[config.mk]
export PLATFORM = asap7
export DESIGN_NAME = base_reset_seq
export DESIGN_NICKNAME = d
export VERILOG_FILES = /design/src/rtl/base_reset_pkg.sv /design/src/rtl/base_reset_sync.sv /design/src/rtl/base_reset_seq.sv
export SDC_FILE = /design/constraint.sdc
export NUM_CORES = 1
export LEC_CHECK = 0
export ABC_CLOCK_PERIOD_IN_PS = 410
export BUFFER_PORTS_ARGS = -buffer_cell BUFx3_ASAP7_75t_R
export CORE_ASPECT_RATIO = 1.2
export CORE_MARGIN = 1.5
export CORE_UTILIZATION = 40
export CORNER = TC
export CTS_CLUSTER_SIZE = 10
export DETAILED_ROUTE_END_ITERATION = 10
export PLACE_DENSITY_LB_ADDON = 0.05
export SYNTH_ARGS = -nofsm -noshare
export SYNTH_HDL_FRONTEND = slang
export SYNTH_SLANG_ARGS = --single-unit
[constraint.sdc]
# times in ps, capacitances in fF
create_clock -name clk -period 410 [get_ports clk]
set_input_delay 102.5 -clock clk [delete_from_list [all_inputs] [get_ports clk]]
set_output_delay 102.5 -clock clk [all_outputs]
set_load 2 [all_outputs]
[src/rtl/base_reset_pkg.sv]
// Shared types and helpers for the staggered reset sequencer.
// Provides the sequencer state encoding, the counter sizing function and
// the minimum synchroniser depth.
package base_reset_pkg;

    typedef enum logic [1:0] {
        ST_HOLD    = 2'd0,
        ST_RELEASE = 2'd1,
        ST_DONE    = 2'd2
    } seq_state_t;

    // Below two flops the deassertion edge is not safely synchronised.
    localparam int MIN_SYNC_STAGES = 2;

    // Width needed so one counter can reach the largest of the three timing values.
    function automatic int cnt_width(input int t1, input int t2, input int w);
        int m;
        m = t1;
        if (t2 > m) m = t2;
        if (w > m)  m = w;
        return $clog2(m + 1);
    endfunction

endpackage

[src/rtl/base_reset_sync.sv]
// Reset synchroniser: asserts rst_sync low asynchronously with reset_n and
// releases it after SYNC_STAGES rising edges with reset_n high.
// Depths below MIN_SYNC_STAGES are raised to that minimum.
module base_reset_sync
    import base_reset_pkg::*;
#(
    parameter int SYNC_STAGES = 2
) (
    input  logic clk,
    input  logic reset_n,
    output logic rst_sync
);

    localparam int DEPTH = (SYNC_STAGES < MIN_SYNC_STAGES) ? MIN_SYNC_STAGES : SYNC_STAGES;

    logic [DEPTH-1:0] sync_q;

    // Shift a one through the chain once reset_n is released; clear at once on assertion.
    always_ff @(posedge clk or negedge reset_n) begin
        if (!reset_n) begin
            sync_q <= '0;
        end else begin
            sync_q <= {sync_q[DEPTH-2:0], 1'b1};
        end
    end

    assign rst_sync = sync_q[DEPTH-1];

endmodule

[src/rtl/base_reset_seq.sv]
// Multi-channel staggered reset sequencer.
// All NCH reset outputs assert asynchronously with reset_n. After the
// synchronised release, they are held for T1 cycles, then released one by
// one every T2 cycles (bit 0 first); done rises one cycle after the last
// release. sw_req re-runs the whole sequence from the hold phase.
// Optional feature macro: BASE_RESET_SEQ_WDOG_EN enables a watchdog that
// re-runs the sequence when DONE lasts WDOG_CYCLES cycles without wdog_kick.
module base_reset_seq
    import base_reset_pkg::*;
#(
    parameter int NCH         = 4,
    parameter int T1          = 16,
    parameter int T2          = 4,
    parameter int SYNC_STAGES = 2,
    parameter int WDOG_CYCLES = 1024
) (
    input  logic           clk,
    input  logic           reset_n,
    input  logic           sw_req,
    output logic [NCH-1:0] reset_out,
    output logic           done,
    input  logic           wdog_kick,
    output logic           wdog_fired
);

    localparam int CW = cnt_width(T1, T2, WDOG_CYCLES);
    localparam int IW = $clog2(NCH + 1);

    localparam logic [CW-1:0]  T1_LAST  = CW'(T1 - 1);
    localparam logic [CW-1:0]  T2_LAST  = CW'(T2 - 1);
    localparam logic [IW-1:0]  IDX_LAST = IW'(NCH);
    localparam logic [NCH-1:0] CH0      = NCH'(1);

    seq_state_t    state;
    logic [CW-1:0] cnt;
    logic [IW-1:0] idx;
    logic          rst_sync;
    logic          wdog_hit;
    logic          restart;

    // Saturating increment so a counter never wraps back into a release window.
    function automatic logic [CW-1:0] sat_inc(input logic [CW-1:0] v);
        return (v == {CW{1'b1}}) ? v : v + CW'(1);
    endfunction

    base_reset_sync #(
        .SYNC_STAGES (SYNC_STAGES)
    ) u_sync (
        .clk      (clk),
        .reset_n  (reset_n),
        .rst_sync (rst_sync)
    );

`ifdef BASE_RESET_SEQ_WDOG_EN
    localparam logic [CW-1:0] WD_LAST = CW'(WDOG_CYCLES - 1);

    logic [CW-1:0] wcnt;

    // Timeout is due on the edge where the idle count would reach WDOG_CYCLES.
    assign wdog_hit = (state == ST_DONE) && !wdog_kick && (wcnt == WD_LAST);

    // Count unkicked cycles in DONE; cleared outside DONE (so on entry), on kick and on timeout.
    always_ff @(posedge clk or negedge reset_n) begin
        if (!reset_n) begin
            wcnt       <= '0;
            wdog_fired <= 1'b0;
        end else begin
            wdog_fired <= wdog_hit;
            if (state != ST_DONE || wdog_kick || wdog_hit) begin
                wcnt <= '0;
            end else begin
                wcnt <= sat_inc(wcnt);
            end
        end
    end
`else
    logic unused_kick;

    assign unused_kick = wdog_kick;
    assign wdog_hit    = 1'b0;
    assign wdog_fired  = 1'b0;
`endif

    // A watchdog timeout behaves exactly like a software request on that edge.
    assign restart = sw_req | wdog_hit;

    // Sequencer FSM: hold all channels, release them one per T2 period, then report done.
    always_ff @(posedge clk or negedge reset_n) begin
        if (!reset_n) begin
            state     <= ST_HOLD;
            cnt       <= '0;
            idx       <= '0;
            reset_out <= '1;
            done      <= 1'b0;
        end else if (restart) begin
            // Restart wins over any release due on this edge.
            state     <= ST_HOLD;
            cnt       <= '0;
            idx       <= '0;
            reset_out <= '1;
            done      <= 1'b0;
        end else begin
            case (state)
                ST_HOLD: begin
                    if (!rst_sync) begin
                        cnt <= '0;
                    end else if (cnt == T1_LAST) begin
                        reset_out <= reset_out & ~CH0;
                        idx       <= IW'(1);
                        cnt       <= '0;
                        state     <= ST_RELEASE;
                    end else begin
                        cnt <= sat_inc(cnt);
                    end
                end
                ST_RELEASE: begin
                    if (idx == IDX_LAST) begin
                        // Every channel has been released; report completion one edge later.
                        done  <= 1'b1;
                        cnt   <= '0;
                        state <= ST_DONE;
                    end else if (cnt == T2_LAST) begin
                        reset_out <= reset_out & ~(CH0 << idx);
                        idx       <= idx + IW'(1);
                        cnt       <= '0;
                    end else begin
                        cnt <= sat_inc(cnt);
                    end
                end
                ST_DONE: begin
                    done <= 1'b1;
                end
                default: begin
                    state     <= ST_HOLD;
                    cnt       <= '0;
                    idx       <= '0;
                    reset_out <= '1;
                    done      <= 1'b0;
                end
            endcase
        end
    end

endmodule

==> summary.md, run 1 <==
| Metric | Value |
|---|---|
| Status | `complete, no violations` |
| Final global-route overflow total | `0` |
| First drt pass iteration count | `3` |
| Port Buf Inserts | `7` |
| Worst hold path type | `reg -> reg` |
| Largest net degree at the start of global routing | `24` |
| Kind of critical path | `reg -> reg` |
| I/O Pins | `10` |
| Cells along the critical path | `OR5x1 -> OR5x1 -> NOR3x2 -> OR3x2 -> XOR2x1 -> AND2x4` |
| Final period util | `84.6%` |
| Reg2Reg Launch Point | `cnt[0]` |
| Post-synthesis compound-gate area fraction | `20.3%` |
| Count of cell types in the netlist | `30` |
| Worst path bufs/invs | `0` |
| Commonest non-fill, non-tap cell in the layout | `TIEHIx1` |
| Vias in the first global route | `1,107` |
| Yosys reg bits | `23` |
| GR Util All Layers | `4.04%` |
| Via density | `5.82` |
| Clk Latency, worst-skew pair | `49 ps` |
| Worst Hold Launch | `u_sync.sync_q[0]` |
| R2R Setup Slk | `63 ps` |
| Setup violators final | `0` |
| Post-CTS sizing | `0` |
| Pleak | `15.1 nW` |
| Clock net sink count | `23` |
| Hold Crit Depth | `1` |
| Reg-to-reg endpoint | `cnt[5]` |
| CP max FO | `7` |
| Combinational family with the most area after synthesis | `simple AND/OR/NAND/NOR gates` |
| CP max stage delay | `91 ps` |
| R2R depth | `6` |
| # DRC | `0` |
| GPL Wtd Cong | `0.500` |
| Clk pin slew, worst setup/hold paths | `39 ps` |
| Mapped cell area | `19.5 sq um` |
| Core Region | `46.1 sq um` |
| Crit path max-delay family | `simple AND/OR/NAND/NOR gates` |
| Worst path slowest cell | `DFFASRHQNx1` |
| Sequential-to-total area share from yosys stat | `44.7%` |
| DPL Wire Length | `247 um` |
| Area Growth Syn to Fin | `14.7%` |
| YS warnings | `1` |
| N_diodes | `0` |
| Most used cell, CP | `OR5x1` |
| Nets | `172` |
| XOR/XNOR Fraction of Synth Area | `0.896%` |
| Antenna-violating nets left | `0` |
| Fin crit period | `347 ps` |
| CTS tree | `done` |
| Clk buf depth | `2` |
| Routed wire length | `329 um` |
| Filler cell count | `253` |
| Crit start category | `register` |
| Hold Path Sink | `u_sync.sync_q[1]` |
| WP data arrival | `384 ps` |
| Max VDD drop | `0.892 mV` |
| Via count | `1,287` |
| Die width | `9.38 um` |
| H-Tree Depth | `1` |
| Root Buffer | `BUFx2` |
| Final std cells w/o fill | `221` |
| Post-CTS Hold Buffers | `0` |
| Initial Utilization | `42.4%` |
| # placed instances | `217` |
| Wirelength per Cell | `1.49 um` |
| Commonest cells after routing, fill and taps aside | `TIEHIx1, DFFASRHQNx1, INVx1, AND3x1, BUFx3` |
| Global-route wire length before repair | `516 um` |
| Post-synthesis simple-gate area fraction | `24.9%` |
| PnR Total Power | `0.0000843 W` |
| DIE AREA | `99.9 sq um` |
| RSZ-0062 raised after global routing | `no` |
| DR iter-0 viols | `34` |
| Setup TNS | `0 ps` |
| Slew Limit Fails | `0` |
| F_max | `2.88 GHz` |
| Post-synthesis adder-cell area fraction | `0%` |
| Post-synthesis cell count | `140` |
| Post-CTS setup buffer count | `0` |
| Post-synthesis average cell area | `0.139 sq um` |
| Clock Skew | `4.49 ps` |
| Pwr dens | `3770 mW/mm^2` |
| Hold Fails Final Rpt | `0` |
| Num CTS Buffers | `3` |
| Number of max-cap violations | `0` |
| Slew @ Worst Pin | `78.6 ps` |
| WP data required | `447 ps` |
| Row cnt | `27` |
| Share of cells above drive strength 1 | `18.0%` |
| Die Y | `10.7 um` |
| CP Capture Type | `register` |
| Max_slew headroom | `75.4%` |
## cell families (layout without fill, tap and decap cells)
family                    Yosys count  count (layout)
AOI/OAI and AO/OA                  34              34
xor gates and xnor gates            1               1
buffers and inverters              30              34
DFF                                23              23
other                               2              25
and+or+nand+nor                    50              50
## state kept, by name, indices dropped and copies added (netlist names)
register       count
idx                3
done               1
u_sync.sync_q      2
state              2
reset_out          4
cnt               11
## synthesized netlist by cell type
cell | n | area, sq um
AO21x1 | 8 | 0.700
OAI22x1 | 2 | 0.292
AO31x2 | 1 | 0.233
AOI211x1 | 1 | 0.175
AND2x4 | 1 | 0.146
BUFx2 | 4 | 0.292
DFFASRHQNx1 | 23 | 8.72
OR5x1 | 4 | 0.467
XOR2x1 | 1 | 0.175
OAI21x1 | 4 | 0.467
AOI22x1 | 1 | 0.146
AO32x1 | 2 | 0.233
NOR2x1 | 7 | 0.612
NOR3x2 | 1 | 0.292
OA21x2 | 8 | 0.816
TIEHIx1 | 1 | 0.0437
TIELOx1 | 1 | 0.0437
OR4x1 | 2 | 0.204
AND2x2 | 3 | 0.262
OR3x2 | 1 | 0.102
INVx1 | 21 | 0.919
BUFx6f | 1 | 0.146
BUFx3 | 4 | 0.350
AND3x1 | 11 | 0.962
NAND2x1 | 7 | 0.612
AOI21x1 | 4 | 0.467
AOI221x1 | 1 | 0.204
OR3x1 | 8 | 0.700
AND4x1 | 5 | 0.510
OA211x2 | 2 | 0.233
## layer usage
metal  GRT usage, %  part of all wire (%)  wire [um]
M7                0                     0          0
M6                0                     0          0
M5             1.45                   1.8          6
M4             1.02                   5.8         19
M3             7.97                    50        165
M2             9.17                    42        137
## area by class of cell
type	count	area, sq um	area share (%)
multi-input combinational	85	9.01	40.2
sequential	23	8.72	38.9
tap	54	1.57	7.03
tie	25	1.09	4.88
inverter	21	0.919	4.10
timing repair buffer	9	0.787	3.52
clock buffer	4	0.292	1.30
## worst register-to-register path, stage delays in order (launching register included)
cell         delay [ps]
DFFASRHQNx1          91
OR5x1                63
OR5x1                76
NOR3x2               31
OR3x2                31
XOR2x1               23
AND2x4               22
## power breakdown
part | switching (W) | internal [W]
clock network | 0.0000199 | 0.00000999
registers | 0.00000126 | 0.0000425
logic | 0.00000702 | 0.00000356
## worst max-delay path by stage
stage	startpoint	to	slack, ps	depth (start not counted)
final	cnt[0]	cnt[5]	63	6
after global routing	cnt[0]	cnt[5]	59	6
after CTS	cnt[0]	cnt[5]	66	6
after detailed placement	sw_req	cnt[6]	46	8
after global placement	sw_req	cnt[6]	48	8
after floorplan	sw_req	cnt[8]	85	7
## through the flow
stage / hold slack [ps] / instance area [sq um] / worst slack (ps) / util (%)
floorplan: 46.6 / 20.5 / 85.3 / -
global placement: 48.9 / 22.1 / 47.7 / 48.0
detailed placement: 49.8 / 22.1 / 45.6 / 48.0
CTS: 48.1 / 22.4 / 65.5 / 48.6
global route: 50.7 / 22.4 / 58.9 / 48.6
finish: 47.0 / 22.4 / 63.2 / 48.6
Power figures use the tool's default switching activity.
==> run 2, diff against run 1 <==
ABC_CLOCK_PERIOD_IN_PS = 318   (was 410)
clock period = 318 ps   (was 410 ps; I/O delays follow)
==> run 2 against run 1 <==
Routed wire length down 0.91%. Global-route usage up 0.21 points. Non-clock buffer count up 14. Clock-buffer cell count unchanged. Combinational power up 52%. Critical path depth unchanged. Total power up 30%. Fmax up 16%.
==> summary.md, run 2 (synthesis gave the netlist of run 1 again) <==
| Metric | Value |
|---|---|
| Worst hold path type | `in -> async` |
| Pwr dens | `4650 mW/mm^2` |
| Sw frac | `32.9%` |
| CP max stage delay | `67 ps` |
| CTS tree | `done` |
| Wirelength per Cell | `1.39 um` |
| Worst path bufs/invs | `0` |
| DR iter-0 viols | `34` |
| Final global-route overflow total | `0` |
| WP data required | `355 ps` |
| H-Tree Depth | `1` |
| Pint | `0.0000737 W` |
| Worst path slowest cell | `DFFASRHQNx1` |
| Reg-to-reg endpoint | `cnt[5]` |
| Nets | `186` |
| Top routing layer used | `M5` |
| Core Region | `46.1 sq um` |
| Global-route wire length before repair | `542 um` |
| F_max | `3.33 GHz` |
| Routed wire length | `326 um` |
| Slew @ Worst Pin | `71.8 ps` |
| R2R depth | `6` |
| WL M4 | `20 um` |
| Clock net sink count | `23` |
| Status | `complete, no violations` |
| First drt pass iteration count | `3` |
| Multi-input logic area | `9.01 sq um` |
| M3 WL post-DR | `163 um` |
| Antenna-violating nets left | `0` |
| Max VDD drop | `1.13 mV` |
| Clock Skew | `4.16 ps` |
| DIE AREA | `99.9 sq um` |
| Initial Utilization | `42.4%` |
| Area Growth Syn to Fin | `21.0%` |
| Setup TNS | `0 ps` |
| Setup violators final | `0` |
| Number of max-cap violations | `0` |
| Via count | `1,323` |
| Final worst setup slack | `18.0 ps` |
| Placed Area | `23.3 sq um` |
| Clk buf depth | `2` |
| Combinational share of power | `14.7%` |
| Biggest regs | `cnt x11, reset_out x4, idx x3` |
| Post-CTS sizing | `0` |
| Post-CTS setup buffer count | `0` |
| Clk Latency, worst-skew pair | `49 ps` |
| CP Capture Type | `register` |
| Seq pwr share | `50.6%` |
| Root Buffer | `BUFx2` |
| Cells along the critical path | `OR5x1 -> OR5x1 -> NOR3x2 -> OR3x2 -> XOR2x1 -> AND2x4` |
| Die Y | `10.7 um` |
| GR Util All Layers | `4.24%` |
| GPL Wtd Cong | `0.509` |
| Switching pwr | `0.0000361 W` |
| Post-CTS Hold Buffers | `0` |
| Hold slack | `28.1 ps` |
| Slew Limit Fails | `0` |
| Num CTS Buffers | `3` |
| Port Buf Inserts | `7` |
| Crit path max-delay family | `simple AND/OR/NAND/NOR gates` |
| Register Area | `8.72 sq um` |
| Most flops, register | `cnt` |
| Die width | `9.38 um` |
| Commonest cells after routing, fill and taps aside | `TIEHIx1, DFFASRHQNx1, BUFx3, INVx1, AND3x1` |
| Fin crit period | `300 ps` |
| Max_slew headroom | `77.6%` |
| M2 WL | `133 um` |
| Via density | `5.63` |
| WP data arrival | `337 ps` |
| N_diodes | `0` |
| Largest net degree at the start of global routing | `24` |
| Commonest non-fill, non-tap cell in the layout | `TIEHIx1` |
| Vias in the first global route | `1,246` |
| Row cnt | `27` |
| Post-Layout Inst Area | `23.6 sq um` |
| Crit start category | `register` |
| Clk pin slew, worst setup/hold paths | `38 ps` |
| CP max FO | `6` |
| R2R Setup Slk | `18 ps` |
| Most used cell, CP | `OR5x1` |
| I/O Pins | `10` |
| Max reg flops | `11` |
| Filler cell count | `261` |
| Pleak | `17.7 nW` |
| Place WS | `7.79 ps` |
| RSZ-0062 raised after global routing | `no` |
| Reg2Reg Launch Point | `cnt[2]` |
| Clock network power share | `34.7%` |
| Kind of critical path | `reg -> reg` |
| Final period util | `94.3%` |
| Hold Fails Final Rpt | `0` |
| DPL Wire Length | `262 um` |
| Share of cells above drive strength 1 | `24.3%` |
| # DRC | `0` |
run 2: cell types whose count changed in the layout (fill, tap and decap cells not counted):
cell and change:
BUFx3 +14
run 2: worst max path at each step:
stage	from	to	slack [ps]	cells past startpoint
6_report	cnt[2]	cnt[5]	18	6
3_5_place_dp	sw_req	cnt[6]	8	8
4_1_cts	cnt[2]	cnt[5]	18	6
2_1_floorplan	cnt[0]	cnt[5]	4	8
5_1_grt	cnt[4]	cnt[5]	13	6
3_3_place_gp	sw_req	cnt[6]	9	8
run 2: final cells by class:
cell class / instances / share of cell area, %
sequential: 23 / 36.9
inverter: 21 / 3.89
tap: 54 / 6.67
tie: 25 / 4.63
multi-input combinational: 85 / 38.1
clock buffer: 4 / 1.23
timing repair buffer: 23 / 8.52
run 2: metal layers:
layer	GRT usage, %	vias to the layer above
M7	0	-
M6	0	0
M5	1.58	0
M4	1.06	9
M3	8.63	62
M2	9.31	716
M1	-	536
run 2: power by group through the flow:
stage | logic (W) | clock network (W) | registers, W
6_report | 0.0000161 | 0.0000381 | 0.0000555
4_1_cts | 0.0000162 | 0.0000395 | 0.0000555
2_1_floorplan | 0.0000112 | 0 | 0.0000580
5_1_grt | 0.0000172 | 0.0000422 | 0.0000555
3_5_place_dp | 0.0000162 | 0 | 0.0000576
3_3_place_gp | 0.0000160 | 0 | 0.0000575
run 2: through the flow:
step                      utilization, %  total power, W  instances
after global routing                51.3        0.000115        235
after global placement              50.6       0.0000736        231
after CTS                           51.3        0.000111        235
final                               51.3        0.000110        235
after floorplan                        -       0.0000693        163
after detailed placement            50.6       0.0000737        231
==> run 3, diff against run 2 <==
RECOVER_POWER = 50   (was not set)
==> run 3 against run 2 <==
Worst hold slack improved by 8.1 ps. Non-clock buffer count unchanged. Clock power barely moved. Final area about the same. Via count is the same. Highest routed layer unchanged. Largest power group unchanged. Setup slack did not move.
==> summary.md, run 3 (synthesis gave the netlist of run 1 again) <==
| Metric | Value |
|---|---|
| Status | `complete, no violations` |
| Commonest non-fill, non-tap cell in the layout | `TIEHIx1` |
| Wirelength per Cell | `1.39 um` |
| Post-CTS sizing | `0` |
| Fin crit period | `300 ps` |
| Kind of critical path | `reg -> reg` |
| Final worst setup slack | `18.0 ps` |
| Register Area | `8.72 sq um` |
| Max_slew headroom | `67.8%` |
| Via density | `5.63` |
| Hold Fails Final Rpt | `0` |
| Switching pwr | `0.0000361 W` |
| Most flops, register | `cnt` |
| GR Util All Layers | `4.24%` |
| Pleak | `17.6 nW` |
| Clk buf depth | `2` |
| GPL Wtd Cong | `0.509` |
| Worst hold path type | `in -> reg` |
| CP max FO | `6` |
| Die width | `9.38 um` |
| Share of cells above drive strength 1 | `24.3%` |
| Crit start category | `register` |
| Vias in the first global route | `1,246` |
| Biggest regs | `cnt x11, reset_out x4, idx x3` |
| Max reg flops | `11` |
| Final global-route overflow total | `0` |
| Row cnt | `27` |
| Pwr dens | `4650 mW/mm^2` |
| Reg-to-reg endpoint | `cnt[5]` |
| R2R Setup Slk | `18 ps` |
| CTS tree | `done` |
| Core Region | `46.1 sq um` |
| Sw frac | `32.9%` |
| Number of max-cap violations | `0` |
| RSZ-0062 raised after global routing | `no` |
| Num CTS Buffers | `3` |
| Seq pwr share | `50.6%` |
| DR iter-0 viols | `34` |
| Final period util | `94.3%` |
| Area Growth Syn to Fin | `20.9%` |
| Routed wire length | `326 um` |
| I/O Pins | `10` |
| PnR Total Power | `0.000110 W` |
| Clk Latency, worst-skew pair | `49 ps` |
| Antenna-violating nets left | `0` |
| Clock net sink count | `23` |
| Worst setup path endpoint | `cnt[5]` |
| Nets | `186` |
| Slew Limit Fails | `0` |
| First drt pass iteration count | `3` |
| R2R depth | `6` |
| Multi-input logic area | `9.01 sq um` |
| F_max | `3.33 GHz` |
| Combinational share of power | `14.6%` |
| Clock Skew | `4.16 ps` |
| WP data required | `355 ps` |
| Largest net degree at the start of global routing | `24` |
| Setup violators final | `0` |
| Setup TNS | `0 ps` |
| Via count | `1,323` |
| Crit path launch | `cnt[2]` |
| Clk pin slew, worst setup/hold paths | `38 ps` |
| H-Tree Depth | `1` |
| Post-CTS setup buffer count | `0` |
| # DRC | `0` |
| Post-route core utilization | `51.3%` |
| Place WS | `7.79 ps` |
| Die Y | `10.7 um` |
| Initial Utilization | `42.4%` |
| N_diodes | `0` |
| Reg2Reg Launch Point | `cnt[2]` |
| Global-route wire length before repair | `542 um` |
| Clock network power share | `34.7%` |
| Pint | `0.0000736 W` |
| Commonest cells after routing, fill and taps aside | `TIEHIx1, DFFASRHQNx1, BUFx3, INVx1, AND3x1` |
| DIE AREA | `99.9 sq um` |
| Filler cell count | `262` |
| WP data arrival | `337 ps` |
| Hold slack | `36.1 ps` |
| Post-CTS Hold Buffers | `0` |
| Root Buffer | `BUFx2` |
| Max VDD drop | `1.13 mV` |
| CP Capture Type | `register` |
| Port Buf Inserts | `7` |
| Slew @ Worst Pin | `103 ps` |
| DPL Wire Length | `262 um` |
==> run 3: cell type report <==
type / instances / area share [%]
tie: 25 / 4.63
sequential: 23 / 36.9
inverter: 21 / 3.89
clock buffer: 4 / 1.24
multi-input combinational: 85 / 38.2
timing repair buffer: 23 / 8.46
tap: 54 / 6.67
==> run 3: worst min-delay path by stage <==
| stage | start | to | slack, ps | cells after the start |
|---|---|---|---|---|
| after CTS | reset_n | idx[1] | 28 | 1 |
| after global placement | u_sync.sync_q[0] | u_sync.sync_q[1] | 48 | 1 |
| after floorplan | u_sync.sync_q[0] | u_sync.sync_q[1] | 47 | 1 |
| after global routing | sw_req | state[1] | 32 | 2 |
| final | sw_req | state[1] | 36 | 2 |
| after detailed placement | u_sync.sync_q[0] | u_sync.sync_q[1] | 50 | 1 |
==> run 3: critical path, cell delays in order (launching register included) <==
cell,delay [ps]
DFFASRHQNx1,67
OR5x1,55
OR5x1,64
NOR3x2,29
OR3x2,28
XOR2x1,23
AND2x4,22
==> run 3: power groups by stage <==
| stage | Combinational, W | Clock [W] | Sequential [W] |
|---|---|---|---|
| floorplan | 0.0000112 | 0 | 0.0000580 |
| global placement | 0.0000160 | 0 | 0.0000575 |
| detailed placement | 0.0000162 | 0 | 0.0000576 |
| CTS | 0.0000162 | 0.0000395 | 0.0000555 |
| global route | 0.0000171 | 0.0000422 | 0.0000555 |
| finish | 0.0000161 | 0.0000381 | 0.0000555 |
==> run 3: per-stage QoR <==
stage	cells	cell area, sq um
2_1_floorplan	163	20.5
3_3_place_gp	231	23.3
3_5_place_dp	231	23.3
4_1_cts	235	23.6
5_1_grt	235	23.6
6_report	235	23.6
==> run 3: layer usage <==
layer / GRT usage [%] / routed length (um)
M2: 9.31 / 133
M3: 8.63 / 163
M4: 1.06 / 20
M5: 1.58 / 8
M6: 0 / 0
M7: 0 / 0
